<file path="config.mk">
export PLATFORM = asap7
export DESIGN_NAME = move_controller
export DESIGN_NICKNAME = d
export VERILOG_FILES = /design/src/rtl/ttt_pkg.sv /design/src/rtl/button_debouncer.sv /design/src/rtl/move_controller.sv
export SDC_FILE = /design/constraint.sdc
export NUM_CORES = 1
export LEC_CHECK = 0
export ABC_AREA = 1
export BUFFER_PORTS_ARGS = -buffer_cell BUFx4_ASAP7_75t_R
export CAP_MARGIN = 15
export CORE_MARGIN = 1
export CORE_UTILIZATION = 55
export CORNER = WC
export DETAILED_ROUTE_END_ITERATION = 10
export GPL_ROUTABILITY_DRIVEN = 0
export PLACE_DENSITY_LB_ADDON = 0.12
export SYNTH_ARGS = -nofsm -noshare
export SYNTH_HDL_FRONTEND = slang
export SYNTH_SLANG_ARGS = --single-unit
</file>
<file path="constraint.sdc">
# times in ps, capacitances in fF
create_clock -name clk -period 1100 [get_ports clk]
set_input_delay 165 -clock clk [delete_from_list [all_inputs] [get_ports clk]]
set_output_delay 165 -clock clk [all_outputs]
set_load 3 [all_outputs]
</file>
<file path="src/rtl/ttt_pkg.sv">
// Shared tic-tac-toe encodings: cell marks, result codes and the win-line table.
// Cell index = row*3 + col; cell i occupies board[2i+1:2i].
package ttt_pkg;

    typedef enum logic [1:0] {
        EMPTY  = 2'b00,
        MARK_X = 2'b01,
        MARK_O = 2'b10
    } cell_t;

    typedef enum logic [1:0] {
        NONE  = 2'b00,
        X_WIN = 2'b01,
        O_WIN = 2'b10,
        DRAW  = 2'b11
    } winner_t;

    localparam logic [3:0] CURSOR_RESET = 4'd4;
    localparam int         NUM_CELLS    = 9;
    localparam int         NUM_LINES    = 8;

    localparam logic [3:0] WIN_LINES [NUM_LINES][3] = '{
        '{4'd0, 4'd1, 4'd2},
        '{4'd3, 4'd4, 4'd5},
        '{4'd6, 4'd7, 4'd8},
        '{4'd0, 4'd3, 4'd6},
        '{4'd1, 4'd4, 4'd7},
        '{4'd2, 4'd5, 4'd8},
        '{4'd0, 4'd4, 4'd8},
        '{4'd2, 4'd4, 4'd6}
    };

    function automatic logic [1:0] cell_at(input logic [17:0] b, input logic [3:0] idx);
        return b[{idx, 1'b0} +: 2];
    endfunction

endpackage

</file>
<file path="src/rtl/button_debouncer.sv">
// Two-flop synchronizer, stability counter and rising-edge press pulse
// for one raw asynchronous push-button.
module button_debouncer #(
    parameter int DEBOUNCE_CYCLES = 2
) (
    input  logic clk,
    input  logic resetN,
    input  logic button,
    output logic press
);

    localparam int CW = (DEBOUNCE_CYCLES > 1) ? $clog2(DEBOUNCE_CYCLES) : 1;
    localparam logic [CW-1:0] LAST = CW'(DEBOUNCE_CYCLES - 1);

    logic          sync_a;
    logic          sync_b;
    logic          stable;
    logic [CW-1:0] count;

    always_ff @(posedge clk or negedge resetN) begin
        if (!resetN) begin
            sync_a <= 1'b0;
            sync_b <= 1'b0;
            stable <= 1'b0;
            count  <= '0;
            press  <= 1'b0;
        end else begin
            sync_a <= button;
            sync_b <= sync_a;
            press  <= 1'b0;
            if (sync_b == stable) begin
                count <= '0;
            end else if (count == LAST) begin
                // Only a 0->1 acceptance is a press; releases are silent.
                stable <= sync_b;
                count  <= '0;
                press  <= sync_b;
            end else begin
                count <= count + 1'b1;
            end
        end
    end

endmodule

</file>
<file path="src/rtl/move_controller.sv">
// Turns debounced button presses into cursor moves and mark commits, and
// keeps the board, turn and sticky win/draw result.
module move_controller
    import ttt_pkg::*;
#(
    parameter int DEBOUNCE_CYCLES = 2
) (
    input  logic        clk,
    input  logic        resetN,
    input  logic        upButton,
    input  logic        downButton,
    input  logic        leftButton,
    input  logic        rightButton,
    input  logic        centerButton,
    output logic [17:0] board,
    output logic [3:0]  cursor,
    output logic        turn,
    output logic        moveValid,
    output logic        moveReject,
    output logic [1:0]  winner,
    output logic        gameOver
);

    typedef enum logic [2:0] {
        ACT_NONE,
        ACT_CENTER,
        ACT_UP,
        ACT_DOWN,
        ACT_LEFT,
        ACT_RIGHT
    } action_t;

    logic up_press;
    logic down_press;
    logic left_press;
    logic right_press;
    logic center_press;

    button_debouncer #(.DEBOUNCE_CYCLES(DEBOUNCE_CYCLES)) u_up (
        .clk(clk), .resetN(resetN), .button(upButton), .press(up_press)
    );
    button_debouncer #(.DEBOUNCE_CYCLES(DEBOUNCE_CYCLES)) u_down (
        .clk(clk), .resetN(resetN), .button(downButton), .press(down_press)
    );
    button_debouncer #(.DEBOUNCE_CYCLES(DEBOUNCE_CYCLES)) u_left (
        .clk(clk), .resetN(resetN), .button(leftButton), .press(left_press)
    );
    button_debouncer #(.DEBOUNCE_CYCLES(DEBOUNCE_CYCLES)) u_right (
        .clk(clk), .resetN(resetN), .button(rightButton), .press(right_press)
    );
    button_debouncer #(.DEBOUNCE_CYCLES(DEBOUNCE_CYCLES)) u_center (
        .clk(clk), .resetN(resetN), .button(centerButton), .press(center_press)
    );

    function automatic logic [3:0] step_cursor(input logic [3:0] cur, input action_t act);
        logic [3:0] row;
        logic [3:0] col;
        row = cur / 4'd3;
        col = cur % 4'd3;
        case (act)
            ACT_UP:    step_cursor = (row == 4'd0) ? cur + 4'd6 : cur - 4'd3;
            ACT_DOWN:  step_cursor = (row == 4'd2) ? cur - 4'd6 : cur + 4'd3;
            ACT_LEFT:  step_cursor = (col == 4'd0) ? cur + 4'd2 : cur - 4'd1;
            ACT_RIGHT: step_cursor = (col == 4'd2) ? cur - 4'd2 : cur + 4'd1;
            default:   step_cursor = cur;
        endcase
    endfunction

    action_t action;

    always_comb begin
        action = ACT_NONE;
        if (center_press)     action = ACT_CENTER;
        else if (up_press)    action = ACT_UP;
        else if (down_press)  action = ACT_DOWN;
        else if (left_press)  action = ACT_LEFT;
        else if (right_press) action = ACT_RIGHT;
    end

    logic [1:0] cur_cell;
    winner_t    line_win;
    winner_t    result;
    logic       full;
    logic [1:0] ca;
    logic [1:0] cb;
    logic [1:0] cc;

    assign cur_cell = cell_at(board, cursor);

    always_comb begin
        line_win = NONE;
        full     = 1'b1;
        ca       = 2'b00;
        cb       = 2'b00;
        cc       = 2'b00;
        for (int i = 0; i < NUM_CELLS; i++) begin
            if (board[2*i +: 2] == EMPTY) full = 1'b0;
        end
        for (int l = 0; l < NUM_LINES; l++) begin
            ca = cell_at(board, WIN_LINES[l][0]);
            cb = cell_at(board, WIN_LINES[l][1]);
            cc = cell_at(board, WIN_LINES[l][2]);
            if (ca != EMPTY && ca == cb && ca == cc) line_win = winner_t'(ca);
        end
        if (line_win != NONE) result = line_win;
        else if (full)        result = DRAW;
        else                  result = NONE;
    end

    always_ff @(posedge clk or negedge resetN) begin
        if (!resetN) begin
            board      <= '0;
            cursor     <= CURSOR_RESET;
            turn       <= 1'b0;
            moveValid  <= 1'b0;
            moveReject <= 1'b0;
            winner     <= NONE;
            gameOver   <= 1'b0;
        end else begin
            moveValid  <= 1'b0;
            moveReject <= 1'b0;
            if (action == ACT_CENTER) begin
                if (!gameOver && cur_cell == EMPTY) begin
                    board[{cursor, 1'b0} +: 2] <= turn ? MARK_O : MARK_X;
                    turn      <= ~turn;
                    moveValid <= 1'b1;
                end else begin
                    moveReject <= 1'b1;
                end
            end else if (action != ACT_NONE) begin
                cursor <= step_cursor(cursor, action);
            end
            // Result latches once; later board changes cannot alter it.
            if (winner == NONE && result != NONE) begin
                winner   <= result;
                gameOver <= 1'b1;
            end
        end
    end

endmodule

</file>
-- After elaboration in Yosys (flattened, before gate mapping)
Index checks and enable logic that the tools add are counted.
W data, S select, Z words.
- bits in registers: 53
- input bits: 7
- logic and storage cells: 189
- add/subtract/negate cells: 14
- div/mod/pow operators: 2
- eq/ne operators: 28
- shift operators: 3
- mux-type cells: 55
- bitwise operators: 7
- reduce and logical (&&, ||, !) cells: 48
- operator list (cell ; count):
    $mux W1 ; 33
    $eq A2 B2 Y1 ; 16
    $logic_not A2 Y1 ; 11
    $mux W2 ; 11
    $bwmux W18 ; 1
    $logic_and A1 B1 Y1 ; 18
    $shift A2 B7 Y18 const A ; 1
    $shiftx A18 B6 Y2 ; 1
    $shiftx A2 B7 Y18 ; 1
    $mux W4 ; 4
    $pmux W4 S4 ; 1
    $mux W3 ; 5
    $reduce_bool A2 Y1 ; 7
    $reduce_and A2 Y1 ; 6
    $add A4 B2 Y4 const B ; 2
    $eq A4 B2 Y1 const B ; 2
    $logic_not A4 Y1 ; 2
    $sub A4 B2 Y4 const B ; 2
    $neg A5 Y7 ; 1
    $not A1 Y1 ; 7
    $eq A3 B2 Y1 const B ; 2
    $eq A3 B3 Y1 const B ; 2
    $add A1 B1 Y1 const B ; 5
    $eq A1 B1 Y1 ; 5
    11 further kinds ; 11

-- Logic depth before layout (Yosys ltp)
Gate-level depths: netlist (run 1).
- depth after elaboration: 15
- mapped depth: 15
- gate-level depth less buffers: 14

-- By module
A second synthesis (run 1) with hierarchy kept.
- cells, all modules: 431
- area, all modules: 54.252 um2
- by module, submodules not included (module ; times used ; cells an instance ; area an instance (um2)):
    move_controller ; 1 ; 346 ; 40.182
    button_debouncer ; 5 ; 17 ; 2.814

-- Worst setup path after synthesis (run 1)
OpenSTA, ideal clock, no wires.
- path type: flip-flop to flip-flop
- start: register board[15]
- end: register winner[0]
- arrival time: 462.4 ps
- setup slack: 598.8 ps
- cell stages (with the launch flop): 14
- period minus slack after synthesis: 501.2 ps
- cells stage by stage: DFFASRHQNx1 INVx1 AND3x1 NOR2x1 NOR2x1 NAND2x1 NAND2x1 AOI21x1 OAI21x1 AND2x2 OAI21x1 INVx1 AOI21x1 OAI21x1
- word-level cells in the longest chain between the ends: 13
- ends and longest elaborated chain (what ; line ; text):
    start, declared ; move_controller.sv:15 ; output logic [17:0] board,
    start signal, assigned by index ; move_controller.sv:124 ; board[{cursor, 1'b0} +: 2] <= turn ? MARK_O : MARK_X;
    $eq A2 B2 Y1 ; move_controller.sv:103 ; if (ca != EMPTY && ca == cb && ca == cc) line_win = winner_t'(ca);
    $logic_and A1 B1 Y1 (2 in series) ; move_controller.sv:103 ;
    $mux W2 (6 in series) ; move_controller.sv:103 ;
    $reduce_bool A2 Y1 ; move_controller.sv:105 ; if (line_win != NONE) result = line_win;
    $mux W2 (*) ; move_controller.sv:105 ;
    $reduce_bool A2 Y1 ; move_controller.sv:134 ; if (winner == NONE && result != NONE) begin
    $logic_and A1 B1 Y1 ; move_controller.sv:134 ;
    end signal, assigned ; move_controller.sv:135 ; winner <= result;
    end, declared ; move_controller.sv:20 ; output logic [1:0] winner,
Mark *: on every way between the ends. The rest lies on a longest branch, timed or not.
A chain may end at the register's enable or synchronous reset.

-- Worst setup path after layout (run 1)
- start: register cursor[3]
- end: output cursor[3]
- RTL lines (what ; line ; text):
    start, declared ; move_controller.sv:16 ; output logic [3:0] cursor,
    start signal, assigned ; move_controller.sv:131 ; cursor <= step_cursor(cursor, action);
No word-level cell between the ends.

==> flow_metrics.env, run 1 <==
export IMPL_overflow=0
export IMPL_crit_type="register to output port"
export IMPL_synth_seq_area_share_pct=39.1
export IMPL_power_share_clock_pct=9.2
export IMPL_largest_reg_flops=18
export IMPL_clock_sinks=53
export IMPL_grt_pass1_vias=3295
export IMPL_grt_usage_pct=8.88
export IMPL_cts_tree="built"
export IMPL_max_cap_violations=0
export IMPL_final_cells=547
export IMPL_wire_per_inst_um=1.74
export IMPL_max_slew_worst_pin_slew_ps=204
export IMPL_ys_types=38
export IMPL_routed_wl_um=953
export IMPL_via_per_inst=6.61
export IMPL_wl_m4_um=87
export IMPL_die_height_um=11.7
export IMPL_ios=35
export IMPL_worst_ep_arrival_time_ps=440
export IMPL_skew_ps=11.4
export IMPL_fill_cells=490
export IMPL_wl_m3_um=493
export IMPL_postCtsResizedCells=0
export IMPL_rows=35
export IMPL_via_count=3617
export IMPL_layout_min_cycle_time_ps=605
export IMPL_place_detailed_hpwl_um=752
export IMPL_comb_power_share_pct=58.7
export IMPL_diodes=0
export IMPL_outcome="completed"
export IMPL_setup_ws_ps=495
export IMPL_finalNetCount=483
export IMPL_antenna_left=0
export IMPL_irDropWorstVdd_mv=1.39
export IMPL_powerDensity_nw_per_um2=3970
export IMPL_final_common_cell="INVx1"
export IMPL_cts_root_buf="BUFx2"
export IMPL_critPathMaxFanout=14
export IMPL_finalSetupViolations=0
export IMPL_yosysWarnings=1
export IMPL_p_seq_share_pct=32.1
export IMPL_cts_post_setup_buffers_inserted=0
export IMPL_grt_pass1_wl_um=1580
export IMPL_startpoint_type="register"
export IMPL_largest_registers="board x18, cursor x4, winner x2"
export IMPL_slew_headroom_pct=36.3
export IMPL_hold_violations=0
export IMPL_start_util_pct=56.6
export IMPL_io_buffers=34
export IMPL_hold_slack_ps=56.6
export IMPL_grt_setup_unrepaired="no"
export IMPL_fin_crit_sh_pct=55.0
export IMPL_p_int_mw=0.125
export IMPL_clk_pin_slew_ps=72
export IMPL_postSynthAreaPerCell_um2=0.128
export IMPL_clock_latency_ps=89
export IMPL_min_path_type="register to register"
export IMPL_setup_tns_ps=0
export IMPL_regMostFlops="board"
export IMPL_fp_dieW_um=11.7
export IMPL_top_layer_used="M5"
export IMPL_wl_m2_um=352
export IMPL_die_area_um2=136
export IMPL_first_iter_violations=68
export IMPL_drcViolationCount=0
export IMPL_ys_async_sr_fraction_pct=100
export IMPL_dp_slack_ps=532
export IMPL_area_growth_pct=13.1
export IMPL_final_cell_mix="INVx1 (62), DFFASRHQNx1 (53), TIEHIx1 (53)"
export IMPL_required_ps=935
export IMPL_final_util_pct=64.0
export IMPL_place_area_um2=57.5
export IMPL_synth_seq_cells=53
export IMPL_switching_power_mw=0.106
export IMPL_drt_pre_antenna_iters=3
export IMPL_power_total_mw=0.231
export IMPL_swShare_pct=45.7
export IMPL_maxSlewViolCount=0
export IMPL_holdBufCountCts=0
export IMPL_fmaxAchievable_mhz=1650
export IMPL_drive_gt1_share_pct=22.6
export IMPL_grt_max_degree=54
export IMPL_worstSetupEndpointType="output port"
export IMPL_syn_instance_count=401
export IMPL_core_um2=90.8
export IMPL_p_leak_nw=624
export IMPL_cts_max_path_buffers=2
export IMPL_placed_cells=539
export IMPL_fin_area_um2=58.2
export IMPL_synthFlopType="DFFASRHQNx1"
export IMPL_cts_made_buffers=5
export IMPL_synth_area_um2=51.4
export IMPL_htreeDepth=2
power by group through the flow:
stage	registers, mW	clock network, mW	logic [mW]
floorplan	0.0622	0	0.128
detailed placement	0.0753	0	0.135
CTS	0.0741	0.0217	0.135
global placement	0.0748	0	0.134
global route	0.0755	0.0228	0.142
finish	0.0742	0.0212	0.136
logic make-up (layout without fill, tap and decap cells):
logic type	count (synthesis)	after routing	share of synthesized area, %
compound gates	88	88	18.9
xor+xnor	11	11	3.43
buf+inv	96	120	10.6
flops	53	53	39.1
other cells	1	53	0.0851
simple gates	152	152	27.9
final cells by class:
type | instances | area, um^2 | area share (%)
tie | 53 | 2.32 | 3.98
tap | 70 | 2.04 | 3.51
sequential | 53 | 20.1 | 34.5
inverter | 78 | 3.70 | 6.37
multi-input combinational | 251 | 25.9 | 44.4
timing repair buffer | 34 | 3.47 | 5.96
clock buffer | 6 | 0.539 | 0.927
clock inverter | 2 | 0.160 | 0.276
path summary, 6_finish.rpt:
path | startpoint | end | slack [ps] | cells past startpoint
max | cursor[3] | cursor[3] | 495 | 2
min | u_left.sync_a | u_left.sync_b | 57 | 1
min in group asynchronous | resetN | board[7] | 91 | 1
max in group asynchronous | resetN | cursor[2] | 886 | 1
max reg2reg | cursor[1] | board[14] | 515 | 10
min reg2reg | u_left.sync_a | u_left.sync_b | 57 | 1
layer usage:
metal  vias to the layer above  GRT usage, %
M7                           -             0
M6                           0             0
M5                           0          1.90
M4                          27          1.77
M3                         215          18.7
M2                        1996          20.7
M1                        1379             -
Yosys cell counts (all sizes together) (2+ instances only):
master | instances | area (um^2)
AND2 | 19 | 1.78
INV | 78 | 3.70
BUF | 18 | 1.74
DFFASRHQN | 53 | 20.1
AO221 | 2 | 0.292
NAND3 | 6 | 0.962
OA211 | 3 | 0.350
NOR2 | 41 | 3.70
XNOR2 | 6 | 0.962
OAI21 | 29 | 3.38
OR5 | 3 | 0.350
AND3 | 34 | 3.09
AOI21 | 11 | 1.28
OA21 | 11 | 1.12
XOR2 | 5 | 0.802
OAI22 | 2 | 0.292
AOI22 | 5 | 0.729
NAND2 | 29 | 2.60
OR3 | 15 | 1.31
AO21 | 23 | 2.01
worst max-delay path, stage by stage, from the launching register on:
cell and delay [ps]:
DFFASRHQNx1 173, INVx1 104, BUFx4 75
Power figures use the tool's default switching activity.
==> inputs of run 2 (changes only) <==
Settings changed: CORE_UTILIZATION 55 to 54.
Clock period 1100 ps to 550 ps, I/O delays scaled along.
==> run 2 against run 1 <==
  * Setup slack worse by 480 ps
  * Wire length is 1.5% higher
  * Flip-flop and latch count unchanged
  * First-iteration DRC count rose by 28%
  * Global-route usage rose by 0.12 points
  * Via count increased by 0.86%
  * Die area increased by 1.5%
  * Clock power increased by 120%
  * Sequential share of layout area fell by 1.1 points
  * Worst hold slack lost 39 ps
  * Cell count up 4.4%
  * Largest power group unchanged
==> flow_metrics.env, run 2 (synthesis results as in run 1) <==
export IMPL_core_um2=91.9
export IMPL_grt_usage_pct=9.00
export IMPL_irDropWorstVdd_mv=3.40
export IMPL_htreeDepth=2
export IMPL_die_area_um2=138
export IMPL_routed_wl_um=967
export IMPL_power_share_clock_pct=9.8
export IMPL_skew_ps=10.9
export IMPL_final_common_cell="INVx1"
export IMPL_grt_pass1_vias=3472
export IMPL_grt_pass1_wl_um=1630
export IMPL_clock_latency_ps=86
export IMPL_required_ps=607
export IMPL_placed_cells=558
export IMPL_hold_violations=0
export IMPL_via_count=3648
export IMPL_p_int_mw=0.263
export IMPL_place_detailed_hpwl_um=797
export IMPL_finalSetupViolations=0
export IMPL_via_per_inst=6.39
export IMPL_reg2regPathDepth=10
export IMPL_layout_min_cycle_time_ps=534
export IMPL_drcViolationCount=0
export IMPL_max_cap_violations=0
export IMPL_cts_tree="built"
export IMPL_drive_gt1_share_pct=26.3
export IMPL_fmaxAchievable_mhz=1870
export IMPL_cts_max_path_buffers=2
export IMPL_clock_sinks=53
export IMPL_rows=35
export IMPL_final_cells=571
export IMPL_p_seq_share_pct=28.3
export IMPL_crit_type="register to register"
export IMPL_largest_reg_flops=18
export IMPL_maxSlewViolCount=0
export IMPL_cts_made_buffers=5
export IMPL_rrSetupSlack_ps=16
export IMPL_worst_ep_arrival_time_ps=591
export IMPL_largest_registers="board x18, cursor x4, winner x2"
export IMPL_start_util_pct=56.0
export IMPL_diodes=0
export IMPL_die_height_um=11.8
export IMPL_grt_max_degree=54
export IMPL_ios=35
export IMPL_final_cell_mix="INVx1 (62), DFFASRHQNx1 (53), TIEHIx1 (53)"
export IMPL_first_iter_violations=87
export IMPL_wire_per_inst_um=1.69
export IMPL_worstSetupEndpointType="register"
export IMPL_drt_pre_antenna_iters=4
export IMPL_min_path_type="primary input to async pin"
export IMPL_slew_headroom_pct=40.1
export IMPL_max_slew_worst_pin_slew_ps=192
export IMPL_overflow=0
export IMPL_reg2reg_to="board[15]"
export IMPL_critPathMaxFanout=6
export IMPL_fin_crit_sh_pct=97.1
export IMPL_regMostFlops="board"
export IMPL_cts_post_setup_buffers_inserted=0
export IMPL_io_buffers=34
export IMPL_rr_startpoint="cursor[1]"
export IMPL_outcome="completed"
export IMPL_cts_root_buf="BUFx2"
export IMPL_antenna_left=0
export IMPL_comb_power_share_pct=62.0
export IMPL_switching_power_mw=0.212
export IMPL_p_leak_nw=657
export IMPL_startpoint_type="register"
export IMPL_clk_pin_slew_ps=68
export IMPL_fill_cells=496
export IMPL_swShare_pct=44.6
export IMPL_area_growth_pct=16.8
export IMPL_fp_dieW_um=11.8
export IMPL_powerDensity_nw_per_um2=7910
export IMPL_finalNetCount=507
export IMPL_grt_setup_unrepaired="no"
export IMPL_setup_tns_ps=0
[run 2: changes by cell type in the layout (fill, tap and decap cells not counted), sizes merged]
cell,before,now
BUF,40,66
INV,80,78
[run 2: per-layer routing]
metal | routed length [um] | part of all wire (%) | global-route usage, %
M2 | 340 | 35 | 20.2
M3 | 499 | 52 | 19.2
M4 | 103 | 11 | 2.22
M5 | 24 | 2.5 | 2.09
M6 | 0 | 0 | 0
M7 | 0 | 0 | 0
[run 2: power by group through the flow]
stage,Clock (mW),Combinational [mW],Sequential [mW]
floorplan,0,0.255,0.124
global placement,0,0.290,0.136
detailed placement,0,0.292,0.137
CTS,0.0476,0.293,0.134
global route,0.0493,0.309,0.137
finish,0.0465,0.295,0.134
[run 2: worst max path at each step]
stage,from,to
2_1_floorplan,board[15],winner[0]
3_3_place_gp,board[13],winner[0]
3_5_place_dp,cursor[1],board[1]
4_1_cts,board[13],winner[0]
5_1_grt,board[13],winner[0]
6_report,cursor[1],board[15]
[run 2: timing repair]
| action | in CTS | in global routing |
|---|---|---|
| gates resized for setup | 0 | 0 |
| hold buffers | 5 | 0 |
| endpoints found under the setup margin | 0 | 0 |
| hold endpoints to repair | 5 | 0 |
[run 2: per-stage QoR]
stage               power [mW]  instance area [um^2]  util (%)  hold WS (ps)  setup slack (ps)
floorplan                0.379                  53.7         -          39.7              48.8
detailed placement       0.429                  58.9      64.1          70.1              30.4
CTS                      0.475                  60.1      65.4          16.0              23.6
finish                   0.475                  60.1      65.4          18.0              16.1
global placement         0.426                  58.9      64.1          69.6              32.6
global route             0.495                  60.1      65.4          12.6              2.99
[run 2: critical path, stage by stage (launching register included)]
cell	delay (ps)
DFFASRHQNx1	150
AND2x4	61
NAND2x2	29
NOR2x1	29
INVx2	24
OA21x2	36
AND3x4	44
AND2x4	40
INVx2	17
OR3x1	52
OAI21x1	21
[run 2: cell type report]
type / instances / area, um^2 / share of cell area, %
tie cells: 53 / 2.32 / 3.86
flip-flops and latches: 53 / 20.1 / 33.4
repair buffers: 58 / 5.23 / 8.71
inverters: 78 / 3.70 / 6.16
clock buffers: 8 / 0.846 / 1.41
well taps: 70 / 2.04 / 3.40
multi-input cells: 251 / 25.9 / 43.0
==> inputs of run 3 (changes only) <==
Settings changed: CORE_UTILIZATION 54 to 55, CTS_BUF_LIST set to BUFx2_ASAP7_75t_R, MAX_ROUTING_LAYER set to M5, SYNTH_HIERARCHICAL set to 1, SYNTH_MINIMUM_KEEP_SIZE set to 0.
==> run 3 against run 2 <==
  * Area after synthesis grew 5.5%
  * Highest routed layer unchanged
  * Clock skew increased by 1.7 ps
  * Synthesized cell count rose by 7.5%
  * Critical path type unchanged
  * Clock power is 4.9% lower
  * First-iteration DRC count fell by 38%
  * Non-clock buffer count is 3 higher
  * Sequential share of layout area fell by 1.5 points
  * Wire length is 7.8% higher
  * Sequential power shrank 10%
==> flow_metrics.env, run 3 <==
export IMPL_outcome="completed"
export IMPL_cts_tree="built"
export IMPL_required_ps=614
export IMPL_reg2regPathDepth=11
export IMPL_synth_area_top_cells="DFFASRHQNx1 (37%), NAND2x1 (6.4%), NOR2x1 (6.1%), OAI21x1 (5.6%), INVx1 (4.6%)"
export IMPL_crit_path_max_incr_delay_ps=156
export IMPL_cp_startpoint="board[12]"
export IMPL_synth_area_um2=54.3
export IMPL_layout_min_cycle_time_ps=530
export IMPL_place_area_um2=61.4
export IMPL_crit_path_end="gameOver"
export IMPL_die_height_um=11.9
export IMPL_startpoint_type="register"
export IMPL_finalNetCount=535
export IMPL_worst_ep_arrival_time_ps=594
export IMPL_antenna_left=0
export IMPL_wire_per_inst_um=1.73
export IMPL_synth_top_area_cell="DFFASRHQNx1"
export IMPL_reg2reg_to="gameOver"
export IMPL_maxSlewViolCount=0
export IMPL_grt_max_degree=54
export IMPL_overflow=0
export IMPL_slew_headroom_pct=41.0
export IMPL_rows=36
export IMPL_clk_pin_slew_ps=87
export IMPL_grt_setup_unrepaired="no"
export IMPL_final_cells=601
export IMPL_max_slew_worst_pin_slew_ps=189
export IMPL_via_per_inst=6.32
export IMPL_postSynthAreaPerCell_um2=0.126
export IMPL_setup_tns_ps=0
export IMPL_routed_wl_um=1040
export IMPL_worstSetupEndpointType="register"
export IMPL_synth_top_cells_by_count="INVx1 (57), DFFASRHQNx1 (53), NAND2x1 (40), NOR2x1 (38), AND2x2 (27)"
export IMPL_largest_reg_flops=18
export IMPL_io_buffers=34
export IMPL_ios=35
export IMPL_cts_max_path_buffers=2
export IMPL_critical_path_slowest_cell="DFFASRHQNx1"
export IMPL_fp_dieW_um=11.9
export IMPL_crit_type="register to register"
export IMPL_cts_root_buf="BUFx2"
export IMPL_cp_depth=11
export IMPL_finalSetupViolations=0
export IMPL_htreeDepth=2
export IMPL_drt_pre_antenna_iters=3
export IMPL_min_path_type="primary input to register"
export IMPL_skew_ps=12.7
export IMPL_crit_family="flip-flops"
export IMPL_rrSetupSlack_ps=20
export IMPL_first_iter_violations=54
export IMPL_yosysWarnings=37
export IMPL_placed_cells=583
export IMPL_clock_latency_ps=93
export IMPL_synth_seq_cells=53
export IMPL_drive_gt1_share_pct=30.1
export IMPL_start_util_pct=56.5
export IMPL_diodes=0
export IMPL_syn_instance_count=431
export IMPL_via_count=3798
export IMPL_fin_crit_sh_pct=96.4
export IMPL_regMostFlops="board"
export IMPL_largest_registers="board x18, cursor x4, winner x2"
export IMPL_synth_seq_area_share_pct=37.0
export IMPL_powerDensity_nw_per_um2=6920
export IMPL_crit_top_cell="OAI21x1"
export IMPL_critPathMaxFanout=7
export IMPL_final_common_cell="INVx1"
export IMPL_irDropWorstVdd_mv=3.88
export IMPL_die_area_um2=142
export IMPL_grt_pass1_vias=3542
export IMPL_synth_most_common_cell="INVx1"
export IMPL_fin_area_um2=62.9
export IMPL_grt_usage_pct=12.1
export IMPL_area_growth_pct=16.0
export IMPL_crit_buf_inv=1
export IMPL_cts_made_buffers=5
export IMPL_fmaxAchievable_mhz=1890
export IMPL_ys_types=38
export IMPL_final_cell_mix="INVx1 (57), DFFASRHQNx1 (53), TIEHIx1 (53)"
export IMPL_rr_startpoint="board[12]"
export IMPL_core_um2=96.1
export IMPL_p_leak_nw=716
export IMPL_synthFlopType="DFFASRHQNx1"
export IMPL_place_detailed_hpwl_um=846
export IMPL_crit_chain="INVx2 -> AND3x1 -> OR2x2 -> OA21x2 -> AOI21x1 -> AOI21x1 -> OAI21x1 -> AND2x2 -> OAI21x1 -> NOR3x1 -> OAI21x1"
export IMPL_power_total_mw=0.435
export IMPL_max_cap_violations=0
export IMPL_ys_async_sr_fraction_pct=100
export IMPL_grt_pass1_wl_um=1680
export IMPL_clock_sinks=53
export IMPL_drcViolationCount=0
export IMPL_hold_violations=0
export IMPL_synth_top_area_share_pct=37.0
==> run 3: cell count changes after synthesis, moves of 4 or more <==
cell	previous run	this run
INVx2	13	24
NAND3x1	6	10
INVx1	62	57
NAND2x1	28	40
AND2x2	17	27
AND3x1	33	20
TIEHIx1	1	6
NAND2x2	1	9
XNOR2x2	6	0
==> run 3: what timing repair did <==
| action | in CTS | in global routing |
|---|---|---|
| hold buffers | 5 | 0 |
| endpoints found under the hold margin | 5 | 0 |
| setup buffers | 0 | 5 |
| resized for setup | 0 | 0 |
| setup endpoints to repair | 0 | 10 |
==> run 3: final cells by class <==
| type | count | area (um^2) |
|---|---|---|
| clock inverter | 3 | 0.365 |
| multi-input combinational | 269 | 27.7 |
| sequential | 53 | 20.1 |
| clock buffer | 5 | 0.365 |
| tap | 72 | 2.10 |
| fill | 524 | 33.1 |
| tie | 53 | 2.32 |
| inverter | 85 | 4.34 |
| timing repair buffer | 61 | 5.61 |
==> run 3: worst min-delay path by stage <==
stage                    startpoint              end  slack, ps  cells after the start
detailed placement  u_center/sync_a  u_center/sync_b         69                      1
global placement    u_center/sync_a  u_center/sync_b         68                      1
floorplan                    resetN        cursor[2]         40                      0
CTS                        upButton      u_up/sync_a          7                      2
finish                     upButton      u_up/sync_a          8                      2
global route           centerButton  u_center/sync_a          1                      2
==> run 3: per-stage QoR <==
step | worst slack, ps | utilization, % | hold slack (ps)
finish | 19.6 | 65.5 | 7.75
global route | 2.12 | 65.5 | 1.21
CTS | 13.7 | 65.1 | 6.73
detailed placement | 31.6 | 63.9 | 69.1
global placement | 37.3 | 63.9 | 67.8
floorplan | 57.6 | - | 39.7
==> run 3: power by group <==
part	internal, mW	total, mW	switching (mW)
Combinational	0.116	0.270	0.154
Clock	0.0116	0.0442	0.0326
Sequential	0.0978	0.120	0.0226
Total	0.225	0.435	0.209
==> run 3: worst register-to-register path, stage delays in order, from the launching register on <==
cell         delay (ps)
DFFASRHQNx1         156
INVx2                43
AND3x1               52
OR2x2                37
OA21x2               39
AOI21x1              17
AOI21x1              22
OAI21x1              19
AND2x2               33
OAI21x1              33
NOR3x1               32
OAI21x1              23
==> run 3: cell families (layout without fill, tap and decap cells) <==
family                 count (synthesis)  in the layout  synth area share (%)
AND/OR/NAND/NOR                      174            174                  31.4
buffers and inverters                103            154                  11.4
AO/OA/AOI/OAI                         90             90                  18.2
flip-flops                            53             53                  37.0
other                                  6             53                 0.484
XOR/XNOR                               5              5                  1.48
==> run 3: routing by layer <==
layer,track usage [%],wire (um),up-vias
M1,-,-,1495
M2,20.7,385,2100
M3,21.1,563,183
M4,1.67,77,20
M5,1.40,15,0
M6,-,0,0
M7,-,0,-
